[config.mk]
export PLATFORM = asap7
export DESIGN_NAME = serial_word_receiver
export DESIGN_NICKNAME = d
export VERILOG_FILES = /design/src/rtl/serial_word_receiver.sv
export SDC_FILE = /design/constraint.sdc
export NUM_CORES = 1
export LEC_CHECK = 0
export BUFFER_PORTS_ARGS = -buffer_cell BUFx2_ASAP7_75t_R
export CAP_MARGIN = 15
export CELL_PAD_IN_SITES_DETAIL_PLACEMENT = 1
export CELL_PAD_IN_SITES_GLOBAL_PLACEMENT = 1
export CORE_MARGIN = 1
export CORE_UTILIZATION = 43
export CORNER = BC
export DETAILED_ROUTE_END_ITERATION = 12
export PLACE_DENSITY_LB_ADDON = 0.1
export SYNTH_ARGS = -nofsm -noshare
export SYNTH_HDL_FRONTEND = slang
export SYNTH_SLANG_ARGS = --single-unit
[constraint.sdc]
# times in ps, capacitances in fF
create_clock -name i_clk -period 190 [get_ports i_clk]
set_input_delay 28.5 -clock i_clk [delete_from_list [all_inputs] [get_ports i_clk]]
set_output_delay 28.5 -clock i_clk [all_outputs]
set_load 2 [all_outputs]
[src/rtl/serial_word_receiver.sv]
// serial_word_receiver
// Receive end of a serial link. Bits arrive on strobes (i_ser_valid) and are
// assembled into a WIDTH-bit word, MSB-first or LSB-first. The order is chosen
// by i_dir, which is latched at the frame start. Completed words sit in a
// one-entry output buffer with a valid/ready handshake. A frame restarted
// mid-word produces a one-cycle o_frame_err pulse. A completed word that
// cannot enter a full buffer is dropped and sets the sticky o_overrun flag.
module serial_word_receiver #(
  parameter int WIDTH = 4,
  parameter int CNT_W = $clog2(WIDTH + 1)
) (
  input  logic             i_clk,
  input  logic             i_rst,
  input  logic             i_ser_in,
  input  logic             i_ser_valid,
  input  logic             i_frame_start,
  input  logic             i_dir,
  output logic [WIDTH-1:0] o_word_out,
  output logic             o_word_valid,
  input  logic             i_word_ready,
  output logic             o_busy,
  output logic [CNT_W-1:0] o_bit_cnt,
  output logic             o_frame_err,
  output logic             o_overrun,
  input  logic             i_clr_overrun
);

  typedef enum logic [0:0] {
    ST_IDLE  = 1'b0,
    ST_SHIFT = 1'b1
  } state_t;

  // Shift one bit into a word. Direction 0 enters at the LSB end, so the first
  // bit ends up at the MSB. Direction 1 enters at the MSB end, so the first bit
  // ends up at the LSB.
  function automatic logic [WIDTH-1:0] shift_in(input logic [WIDTH-1:0] base,
                                                input logic             bit_in,
                                                input logic             dir_lsb);
    logic [WIDTH-1:0] res;
    if (dir_lsb) begin
      res = {bit_in, base[WIDTH-1:1]};
    end else begin
      res = {base[WIDTH-2:0], bit_in};
    end
    return res;
  endfunction

  state_t           r_state;
  logic [WIDTH-1:0] r_sr;
  logic             r_dir_q;
  logic [CNT_W-1:0] r_cnt;
  logic [WIDTH-1:0] r_word;
  logic             r_valid;
  logic             r_frame_err;
  logic             r_overrun;

  logic             w_start;
  logic             w_abort;
  logic             w_last;
  logic             w_dir;
  logic [WIDTH-1:0] w_base;
  logic [WIDTH-1:0] w_sr_next;
  logic             w_consume;
  logic             w_load;
  logic             w_drop;

  // Decode the current strobe. Also form the shifted word, and derive the
  // completion, load and drop conditions.
  always_comb begin
    w_start   = i_ser_valid & i_frame_start;
    w_abort   = w_start & (r_state == ST_SHIFT);
    w_last    = i_ser_valid & ~i_frame_start & (r_state == ST_SHIFT) &
                (r_cnt == CNT_W'(WIDTH - 1));
    // A frame start begins from a clean register and uses the fresh direction.
    if (w_start) begin
      w_dir  = i_dir;
      w_base = {WIDTH{1'b0}};
    end else begin
      w_dir  = r_dir_q;
      w_base = r_sr;
    end
    w_sr_next = shift_in(w_base, i_ser_in, w_dir);
    w_consume = r_valid & i_word_ready;
    // The buffer accepts a new word when it is empty or is emptied on this edge.
    w_load    = w_last & (~r_valid | i_word_ready);
    w_drop    = w_last & r_valid & ~i_word_ready;
  end

  // Frame assembly FSM: tracks IDLE/SHIFT, the shift register, the latched
  // direction, the bit count and the abort pulse.
  always_ff @(posedge i_clk or posedge i_rst) begin
    if (i_rst) begin
      r_state     <= ST_IDLE;
      r_sr        <= {WIDTH{1'b0}};
      r_dir_q     <= 1'b0;
      r_cnt       <= {CNT_W{1'b0}};
      r_frame_err <= 1'b0;
    end else begin
      r_frame_err <= w_abort;
      case (r_state)
        ST_IDLE: begin
          // A bit strobed without frame_start is dropped here.
          if (w_start) begin
            r_sr    <= w_sr_next;
            r_dir_q <= i_dir;
            r_cnt   <= CNT_W'(1);
            r_state <= ST_SHIFT;
          end else begin
            r_state <= ST_IDLE;
          end
        end
        ST_SHIFT: begin
          if (w_start) begin
            // Restart: the partial word is discarded, and this bit is bit 1.
            r_sr    <= w_sr_next;
            r_dir_q <= i_dir;
            r_cnt   <= CNT_W'(1);
            r_state <= ST_SHIFT;
          end else if (w_last) begin
            r_sr    <= w_sr_next;
            r_cnt   <= {CNT_W{1'b0}};
            r_state <= ST_IDLE;
          end else if (i_ser_valid) begin
            r_sr    <= w_sr_next;
            r_cnt   <= r_cnt + CNT_W'(1);
            r_state <= ST_SHIFT;
          end else begin
            r_state <= ST_SHIFT;
          end
        end
        default: begin
          r_state <= ST_IDLE;
          r_cnt   <= {CNT_W{1'b0}};
        end
      endcase
    end
  end

  // One-entry output buffer: load the completed word, or release it on handshake.
  always_ff @(posedge i_clk or posedge i_rst) begin
    if (i_rst) begin
      r_word  <= {WIDTH{1'b0}};
      r_valid <= 1'b0;
    end else if (w_load) begin
      r_word  <= w_sr_next;
      r_valid <= 1'b1;
    end else if (w_consume) begin
      r_valid <= 1'b0;
    end else begin
      r_valid <= r_valid;
    end
  end

  // Sticky overrun flag. When a drop and a clear coincide, the drop wins.
  always_ff @(posedge i_clk or posedge i_rst) begin
    if (i_rst) begin
      r_overrun <= 1'b0;
    end else if (w_drop) begin
      r_overrun <= 1'b1;
    end else if (i_clr_overrun) begin
      r_overrun <= 1'b0;
    end else begin
      r_overrun <= r_overrun;
    end
  end

  assign o_word_out   = r_word;
  assign o_word_valid = r_valid;
  assign o_busy       = (r_state == ST_SHIFT);
  assign o_bit_cnt    = r_cnt;
  assign o_frame_err  = r_frame_err;
  assign o_overrun    = r_overrun;

endmodule
==> results of run 1 <==
[layer usage]
metal	share of wire [%]	routed length, um	up-vias
M6	0	0	0
M1	-	-	324
M4	7.8	18	10
M2	37	85	471
M7	0	0	-
M3	52	120	36
M5	3.4	8	0
[worst max-delay path, stage by stage, from the launching register on]
cell and delay [ps]:
DFFASRHQNx1 58, NOR2x2 16, AND5x2 37, AND3x1 21, AO21x2 12
[cell families (layout without fill, tap and decap cells)]
group                  Yosys count  count (layout)
DFF                             16              16
AOI/OAI and AO/OA               26              26
buffers and inverters           22              41
and+or+nand+nor                 21              21
other                            1              16
[synth_stat cells, types with 2 or more instances]
| cell | number | share of area (%) |
|---|---|---|
| AO21x2 | 2 | 1.7 |
| AND2x2 | 2 | 1.4 |
| BUFx3 | 2 | 1.4 |
| AOI21x1 | 2 | 1.9 |
| OA21x2 | 9 | 7.5 |
| OA211x2 | 2 | 1.9 |
| INVx1 | 15 | 5.4 |
| NAND2x1 | 8 | 5.7 |
| DFFASRHQNx1 | 16 | 49 |
| AND3x1 | 4 | 2.9 |
| INVx2 | 3 | 1.4 |
| NOR2x1 | 3 | 2.1 |
| AO21x1 | 8 | 5.7 |
[what timing repair did]
item,CTS,global route
gates resized for setup,0,0
endpoints found under the hold margin,1,0
hold buffers,1,0
setup endpoints to repair,0,0
[worst max-delay path by stage]
stage,cells past startpoint,from,endpoint,slack (ps)
global route,4,o_busy,o_word_out[1],31
finish,4,o_busy,o_word_out[1],32
CTS,4,o_busy,o_word_out[1],32
floorplan,4,o_busy,o_word_out[1],42
detailed placement,4,o_busy,o_word_out[1],36
global placement,4,o_busy,o_word_out[1],41
[flip-flops by register name, summed over array words and instances (netlist names)]
register      flops
o_bit_cnt         3
o_busy            1
o_frame_err       1
o_overrun         1
o_word_out        4
o_word_valid      1
r_dir_q           1
r_sr              4
[power by group through the flow]
stage / registers, W / logic, W / clock network (W)
2_1_floorplan: 0.000189 / 0.000144 / 0
3_3_place_gp: 0.000193 / 0.000183 / 0
3_5_place_dp: 0.000195 / 0.000187 / 0
4_1_cts: 0.000192 / 0.000188 / 0.0000598
5_1_grt: 0.000193 / 0.000197 / 0.0000640
6_report: 0.000191 / 0.000186 / 0.0000586
[cell type report]
cell class,instances,area (um^2)
Sequential cell,16,6.065
Multi-Input combinational cell,47,4.928
Clock buffer,3,0.2187
Tap cell,38,1.108
Tie cell,16,0.6998
Timing Repair Buffer,19,1.385
Inverter,19,0.9040
Fill cell,214,11.84
[stage by stage]
stage	setup slack (ps)	hold slack, ps
4_1_cts	32.31	10.45
5_1_grt	30.73	10.28
3_3_place_gp	40.73	34.80
2_1_floorplan	42.46	22.61
3_5_place_dp	36.19	35.34
6_report	32.36	11.15
==> metrics.md, run 1 <==
| Metric | Value |
|---|---|
| Power share of the clock group | 13.5% |
| Synthesized-area fraction occupied by adder cells | 0% |
| Non-Filler Instances | 158 |
| Compound-gate portion of the synthesized area | 22.59% |
| Period utilisation layout | 82.97% |
| FF+latch count, synth | 16 |
| Max_cap viols | 0 |
| Status | complete, no violations |
| Worst-margin pin slew | 95.09 ps |
| Gr usage total | 5.820% |
| Yosys warns | 1 |
| WP data arrival | 176 ps |
| Post-CTS setup buffers | 0 |
| Cell depth of the worst hold path | 3 |
| I/O Buffers | 18 |
| Worst min path class | input pin to flop |
| Inst Count DP | 154 |
| Final setup viols | 0 |
| Combinational share of power | 42.7% |
| Max Slew Vio Count | 0 |
| Setup slack, reg-to-reg | 32 ps |
| IO Pins | 19 |
| Num CTS Buffers | 3 |
| Largest family of logic cells by synthesized area | compound AO/OA/AOI/OAI gates |
| Area Growth Syn to Fin | 24.85% |
| Worst reg2reg path startpoint | o_busy |
| Via density per instance | 5.323 |
| Post-DRT Antenna Nets | 0 |
| Initial drt markers | 10 |
| Endpoint class of the critical path | flop |
| Clk buf depth | 2 |
| GR Layer Usage M2 | 11.70% |
| First-pass GRT wire length | 379 um |
| XOR/XNOR share of the synthesized area | 0% |
| Largest net degree at the start of global routing | 17 |
| Core ar. | 27.15 um^2 |
| P_sw | 0.0001592 W |
| Die height | 7.340 um |
| Setup TNS | 0 ps |
| Crit Path Category | flop to flop |
| Root Driver | BUFx2 |
| DRT Pass-1 Iters | 2 |
| Clock Latency Late Sink | 31 ps |
| Reg2Reg Depth | 4 |
| Register area share after synthesis | 49.46% |
| DRC viols | 0 |
| Final Hold Viols | 0 |
| Final Wtd Congestion | 0.4699 |
| Setup Skew | 2.055 ps |
| Hold Path End | o_overrun |
| Sw Ratio | 36.54% |
| Seq pwr share | 43.9% |
| DR WL/cell | 1.468 um |
| Fin nets | 130 |
| Diode count | 0 |
| Share of post-route cells with drive strength above 1 | 38.33% |
| Grt M4 use | 2.013% |
| Post-synthesis cell type count | 23 |
| Final wirelength | 232 um |
| Crit-path max FO | 6 |
| Area share of and/or/nand/nor cells after synthesis | 17.60% |
| Max Freq | 6343 MHz |
| Min cycle time layout | 157.6 ps |
| Die area | 53.88 um^2 |
| Most common cell after layout, fill and taps aside | BUFx2 |
| Synthesized area per cell | 0.1426 um^2 |
| Syn Std Cell Area | 12.26 um^2 |
| Placed Area | 15.02 um^2 |
| Reg-to-reg endpoint | o_word_out[1] |
| Design area | 15.31 um^2 |
| CTS tree | built |
| Vias in the first global route | 847 |
| Clk slew on worst S/H paths | 19 ps |
| CP startpoint kind | flop |
| Fin util | 56.39% |
| Peak supply drop | 10.03 mV |
| Die width | 7.340 um |
| Commonest non-fill, non-tap cells in the layout | 22 x BUFx2, 16 x DFFASRHQNx1, 16 x TIEHIx1, 15 x INVx1, 9 x OA21x2 |
| Grt ovf | 0 |
| GR M3 Demand/Resource | 12.43% |
| DR vias | 841 |
| Hold Startpoint | i_clr_overrun |
| P_int | 0.0002765 W |
| CP required | 209 ps |
| Detail Placement HPWL | 187.7 um |
| Leakage power | 6.602 nW |
| Sink Count | 16 |
| Initial Utilization | 45.17% |
| Mapped Cells | 86 |
| Max-slew headroom | 70.29% |
| H-tree lvl count | 1 |
| FFs w/ async S/R, synth | 100.0% |
| Unrepaired setup endpoints after global routing | false |
| Num rows | 19 |
| Total power | 0.0004358 W |
| Ys flop type | DFFASRHQNx1 |
| PwrDens | 28460 nW/um^2 |
| Busiest grt layer | M3 |
(Power assumes the default switching activity.)
==> inputs of run 2 (changes only) <==
- clock period: 190 -> 160 ps (I/O delays scaled with it)
==> run 2 against run 1 <==
Compared with the run above:
- critical path depth unchanged
- via count down 1.5%
- first-iteration DRC count up 60%
- die area unchanged
- cell area up 1.1%
- critical path type unchanged
- critical endpoint unchanged
- highest routed layer unchanged
==> metrics.md, run 2 (synthesized netlist as in run 1, its figures left out) <==
| Metric | Value |
|---|---|
| Detail Placement HPWL | 176.9 um (-5.8%) |
| Clock Latency Late Sink | 31 ps (about the same) |
| Largest net degree at the start of global routing | 17 (unchanged) |
| Die height | 7.340 um (unchanged) |
| Endpoint class of the critical path | flop |
| First-pass GRT wire length | 374 um (-1.3%) |
| Peak supply drop | 10.99 mV (+9.6%) |
| I/O Buffers | 18 (unchanged) |
| CTS tree | built |
| Min cycle time layout | 149.6 ps (-8.071 ps) |
| DR vias | 828 (-1.5%) |
| WP data arrival | 168 ps (-9 ps) |
| Final Wtd Congestion | 0.4694 (-0.11%) |
| Area Growth Syn to Fin | 26.28% |
| Slowest CP cell | DFFASRHQNx1 |
| FILL cells | 206 (-3.7%) |
| Via density per instance | 5.175 (-2.8%) |
| Initial Utilization | 45.17% (unchanged) |
| Root Driver | BUFx2 |
| DR WL/cell | 1.331 um (-9.3%) |
| DRT Pass-1 Iters | 3 (+1) |
| Clk slew on worst S/H paths | 20 ps (about the same) |
| IO Pins | 19 (unchanged) |
| Diode count | 0 (unchanged) |
| Core ar. | 27.15 um^2 (unchanged) |
| Max Slew Vio Count | 0 (unchanged) |
| Final setup viols | 0 (unchanged) |
| Unrepaired setup endpoints after global routing | false |
| Crit-path max FO | 6 (unchanged) |
| Post-DRT Antenna Nets | 0 (unchanged) |
| Vias in the first global route | 867 (+2.4%) |
| CP required | 178 ps (-30 ps) |
| PwrDens | 33800 nW/um^2 (+19%) |
| Setup TNS | 0 ps (unchanged) |
| Die area | 53.88 um^2 (unchanged) |
| Placed Area | 15.19 um^2 (+1.2%) |
| Seq. cell area | 6.065 um^2 (unchanged) |
| Final Hold Viols | 0 (unchanged) |
| Fin nets | 132 (+1.5%) |
| Crit path cell chain | NOR2x2 > AND5x2 > AND3x1 > AO21x2 |
| Setup Skew | 2.153 ps (+0.09862 ps) |
| Status | complete, no violations |
| Final wirelength | 213 um (-8.2%) |
| Delay-heaviest family, CP | simple AND/OR/NAND/NOR gates |
| Worst-margin pin slew | 95.09 ps (+0.001007 ps) |
| Die width | 7.340 um (unchanged) |
| Max Freq | 6686 MHz (+5.4%) |
| Crit Path Category | flop to flop |
| Largest stage delay, worst path | 51 ps (-6 ps) |
| DRC viols | 0 (unchanged) |
| Design area | 15.48 um^2 (+1.1%) |
| Grt ovf | 0 (unchanged) |
| Sink Count | 16 (unchanged) |
| Multi-input logic area | 4.928 um^2 (unchanged) |
| Num CTS Buffers | 3 (unchanged) |
| Leakage power | 6.749 nW (+2.2%) |
| Initial drt markers | 16 (+6) |
| Period utilisation layout | 93.48% (+11 points) |
| Num rows | 19 (unchanged) |
| Max_cap viols | 0 (unchanged) |
| Gr usage total | 5.639% (-0.18 points) |
| CP startpoint kind | flop |
| Share of post-route cells with drive strength above 1 | 39.34% (+1.0 points) |
| Most common cell after layout, fill and taps aside | BUFx2 |
| Commonest non-fill, non-tap cells in the layout | 22 x BUFx2, 16 x DFFASRHQNx1, 16 x TIEHIx1, 15 x INVx1, 9 x OA21x2 |
| Max-slew headroom | 70.29% (about the same) |
| Worst min path class | input pin to flop |
| Buffers and inverters on the worst path | 0 (unchanged) |
| Post-CTS setup buffers | 0 (unchanged) |
| Clk buf depth | 2 (unchanged) |
| H-tree lvl count | 1 (unchanged) |
run 2: cell count changes in the layout (fill, tap and decap cells not counted), sizes merged:
| cell | previous run | this run |
|---|---|---|
| BUF | 22 | 24 |
run 2: path summary, 6_finish.rpt:
check | from | end | slack [ps] | cells past startpoint
min reg2reg | o_overrun | o_overrun | 39 | 1
max reg2reg | o_bit_cnt[0] | o_word_out[1] | 10 | 4
max | o_bit_cnt[0] | o_word_out[1] | 10 | 4
min in group asynchronous | i_rst | o_word_valid | 12 | 2
max in group asynchronous | i_rst | r_sr[1] | 132 | 2
min | i_clr_overrun | o_overrun | 7 | 3
run 2: metal layers:
| metal | track usage [%] | share of wire, % | routed length [um] |
|---|---|---|---|
| M4 | 2.738 | 10 | 22 |
| M7 | 0 | 0 | 0 |
| M6 | 0 | 0 | 0 |
| M3 | 11.27 | 49 | 105 |
| M2 | 11.94 | 36 | 77 |
| M5 | 1.728 | 3.3 | 7 |
run 2: worst register-to-register path: stages, from the launching register on:
cell and delay (ps):
DFFASRHQNx1 51, NOR2x2 14, AND5x2 37, AND3x1 21, AO21x2 12
run 2: where the power goes:
group / internal, W / switching, W / total (W)
sequential: 0.000192 / 0.0000307 / 0.000223
combinational: 0.000118 / 0.000113 / 0.000231
clock: 0.0000256 / 0.0000440 / 0.0000696
total: 0.000335 / 0.000188 / 0.000523
run 2: what timing repair did:
item                                   4_1_cts  5_1_grt
gates resized for setup                      0        0
hold buffers                                 1        0
endpoints found under the hold margin        1        0
run 2: final cells by class:
| cell class | count | share of cell area [%] |
|---|---|---|
| clock buffers | 3 | 1.412 |
| flip-flops and latches | 16 | 39.17 |
| inverters | 19 | 5.838 |
| tie cells | 16 | 4.520 |
| well taps | 38 | 7.156 |
| repair buffers | 21 | 10.08 |
| multi-input cells | 47 | 31.83 |
run 2: through the flow:
stage	worst slack (ps)	power, W	std cells	util, %	hold slack, ps
6_report	10.43	0.0005234	160	57.04	6.518
3_3_place_gp	17.31	0.0004552	156	55.96	30.30
2_1_floorplan	12.46	0.0003962	101	-	18.11
4_1_cts	9.268	0.0005274	160	57.04	5.845
5_1_grt	5.756	0.0005428	160	57.04	6.227
3_5_place_dp	14.91	0.0004591	156	55.96	30.76
==> inputs of run 3 (changes only) <==
- CORE_UTILIZATION: 43 -> 35
==> run 3 against run 2 <==
Compared with the run above:
- count of clock-buffer cells in the layout rose by 1
- via count fell by 0.97%
- non-clock buffer count is the same
- sequential share of layout area down 0.72 points
- core utilization fell by 9.8 points
- cell area grew 1.9%
- register-to-register slack hardly changed
- flip-flop and latch count stayed put
- hold slack worse by 2.1 ps
- global-route usage is 0.63 points lower
- critical endpoint is now o_busy
==> metrics.md, run 3 (synthesized netlist as in run 1, its figures left out) <==
| Metric | Value |
|---|---|
| Leakage power | 6.901 nW (+2.3%) |
| Max-slew headroom | 69.67% (-0.61 points) |
| Final Hold Viols | 0 (unchanged) |
| Peak supply drop | 14.95 mV (+36%) |
| Fin nets | 132 (unchanged) |
| Initial Utilization | 36.74% (-8.4 points) |
| Crit-path max FO | 3 (-3) |
| Max Slew Vio Count | 0 (unchanged) |
| I/O Buffers | 18 (unchanged) |
| Setup TNS | 0 ps (unchanged) |
| DR vias | 820 (-0.97%) |
| Post-CTS setup buffers | 0 (unchanged) |
| Status | complete, no violations |
| Max Freq | 6540 MHz (-2.2%) |
| Final setup viols | 0 (unchanged) |
| Worst-margin pin slew | 97.05 ps (+1.960 ps) |
| Vias in the first global route | 864 (-0.35%) |
| Post-DRT Antenna Nets | 0 (unchanged) |
| DRT Pass-1 Iters | 2 (-1) |
| Clk buf depth | 2 (unchanged) |
| Min cycle time layout | 152.9 ps (+3.326 ps) |
| Clock Latency Late Sink | 32 ps (about the same) |
| Initial drt markers | 5 (-11) |
| Via density per instance | 4.970 (-4.0%) |
| Routed wl M4 | 15 um (-32%) |
| Die height | 7.918 um (+7.9%) |
| Fin util | 47.27% (-9.8 points) |
| CTS tree | built |
| Gr usage total | 5.010% (-0.63 points) |
| Setup Skew | 1.997 ps (-0.1567 ps) |
| Endpoint class of the critical path | output pin |
| PwrDens | 35270 nW/um^2 (+4.4%) |
| Largest net degree at the start of global routing | 17 (unchanged) |
| CP required | 136 ps (-42 ps) |
| Period utilisation layout | 95.56% (+2.1 points) |
| WP data arrival | 129 ps (-39 ps) |
| Die area | 62.69 um^2 (+16%) |
| Num rows | 21 (+2) |
| DRC viols | 0 (unchanged) |
| Worst min path class | input pin to flop |
| Crit Path Category | flop to output pin |
| Commonest non-fill, non-tap cells in the layout | 22 x BUFx2, 16 x DFFASRHQNx1, 16 x TIEHIx1, 15 x INVx1, 9 x OA21x2 |
| Die width | 7.918 um (+7.9%) |
| Final wirelength | 227 um (+6.6%) |
| H-tree lvl count | 1 (unchanged) |
| Max_cap viols | 0 (unchanged) |
| Grt ovf | 0 (unchanged) |
| Diode count | 0 (unchanged) |
| Total power | 0.0005564 W (+6.3%) |
| Core ar. | 33.37 um^2 (+23%) |
| Share of post-route cells with drive strength above 1 | 39.84% (+0.49 points) |
| Unrepaired setup endpoints after global routing | false |
| Clk slew on worst S/H paths | 22 ps (+2 ps) |
| Num CTS Buffers | 3 (unchanged) |
| Root Driver | BUFx2 |
| DR WL/cell | 1.376 um (+3.3%) |
| Sink Count | 16 (unchanged) |
| Wl on M2 | 93 um (+21%) |
| CP startpoint kind | flop |
| WL M3 | 112 um (+6.7%) |
| IO Pins | 19 (unchanged) |
| Final Wtd Congestion | 0.4772 (+1.7%) |
| Area Growth Syn to Fin | 28.65% |
| First-pass GRT wire length | 384 um (+2.7%) |
| Most common cell after layout, fill and taps aside | BUFx2 |
| Detail Placement HPWL | 182.9 um (+3.4%) |
run 3: cell type report:
class	instances	area, um^2
clock buffers	4	0.3937
fillers	237	17.60
inverters	19	0.9040
multi-input cells	47	4.928
flip-flops and latches	16	6.065
well taps	42	1.225
tie cells	16	0.6998
repair buffers	21	1.560
run 3: critical path, cell delays in order, from the launching register on:
cell,delay (ps)
DFFASRHQNx1,52
BUFx3,20
INVx2,8
BUFx2,16
run 3: worst paths after layout:
kind,start,endpoint,slack [ps],depth (start not counted)
worst max-delay path,o_busy,o_busy,7,3
worst min-delay path,i_clr_overrun,o_overrun,4,3
worst max register to register,o_busy,r_sr[1],10,5
worst min register to register,o_overrun,o_overrun,39,1
max in group asynchronous,i_rst,r_dir_q,132,2
min in group asynchronous,i_rst,o_overrun,10,2
run 3: repair_timing:
action / CTS / global route
hold buffers: 1 / 0
resized for setup: 0 / 0
setup endpoints to repair: 0 / 0
endpoints found under the hold margin: 1 / 0
run 3: through the flow:
step                      area [um^2]  std cells  hold slack, ps  setup WS (ps)
after floorplan                 12.92        101           18.11          12.46
after global placement          15.31        160           30.28          15.23
after detailed placement        15.31        160           30.50          14.68
after CTS                       15.78        165           4.331          6.821
after global routing            15.78        165           3.304          4.095
final                           15.78        165           4.415          7.101
run 3: where the power goes:
part	internal (W)	total, W	switching [W]
Clock	0.0000534	0.000104	0.0000505
Combinational	0.000118	0.000230	0.000112
Sequential	0.000192	0.000223	0.0000312
Total	0.000363	0.000556	0.000193
run 3: routing by layer:
metal	track usage, %	vias to the layer above	part of all wire [%]
M1	-	329	-
M2	10.51	454	41
M3	10.62	29	49
M4	1.791	8	6.6
M5	1.500	0	2.6
M6	0	0	0
M7	0	-	0
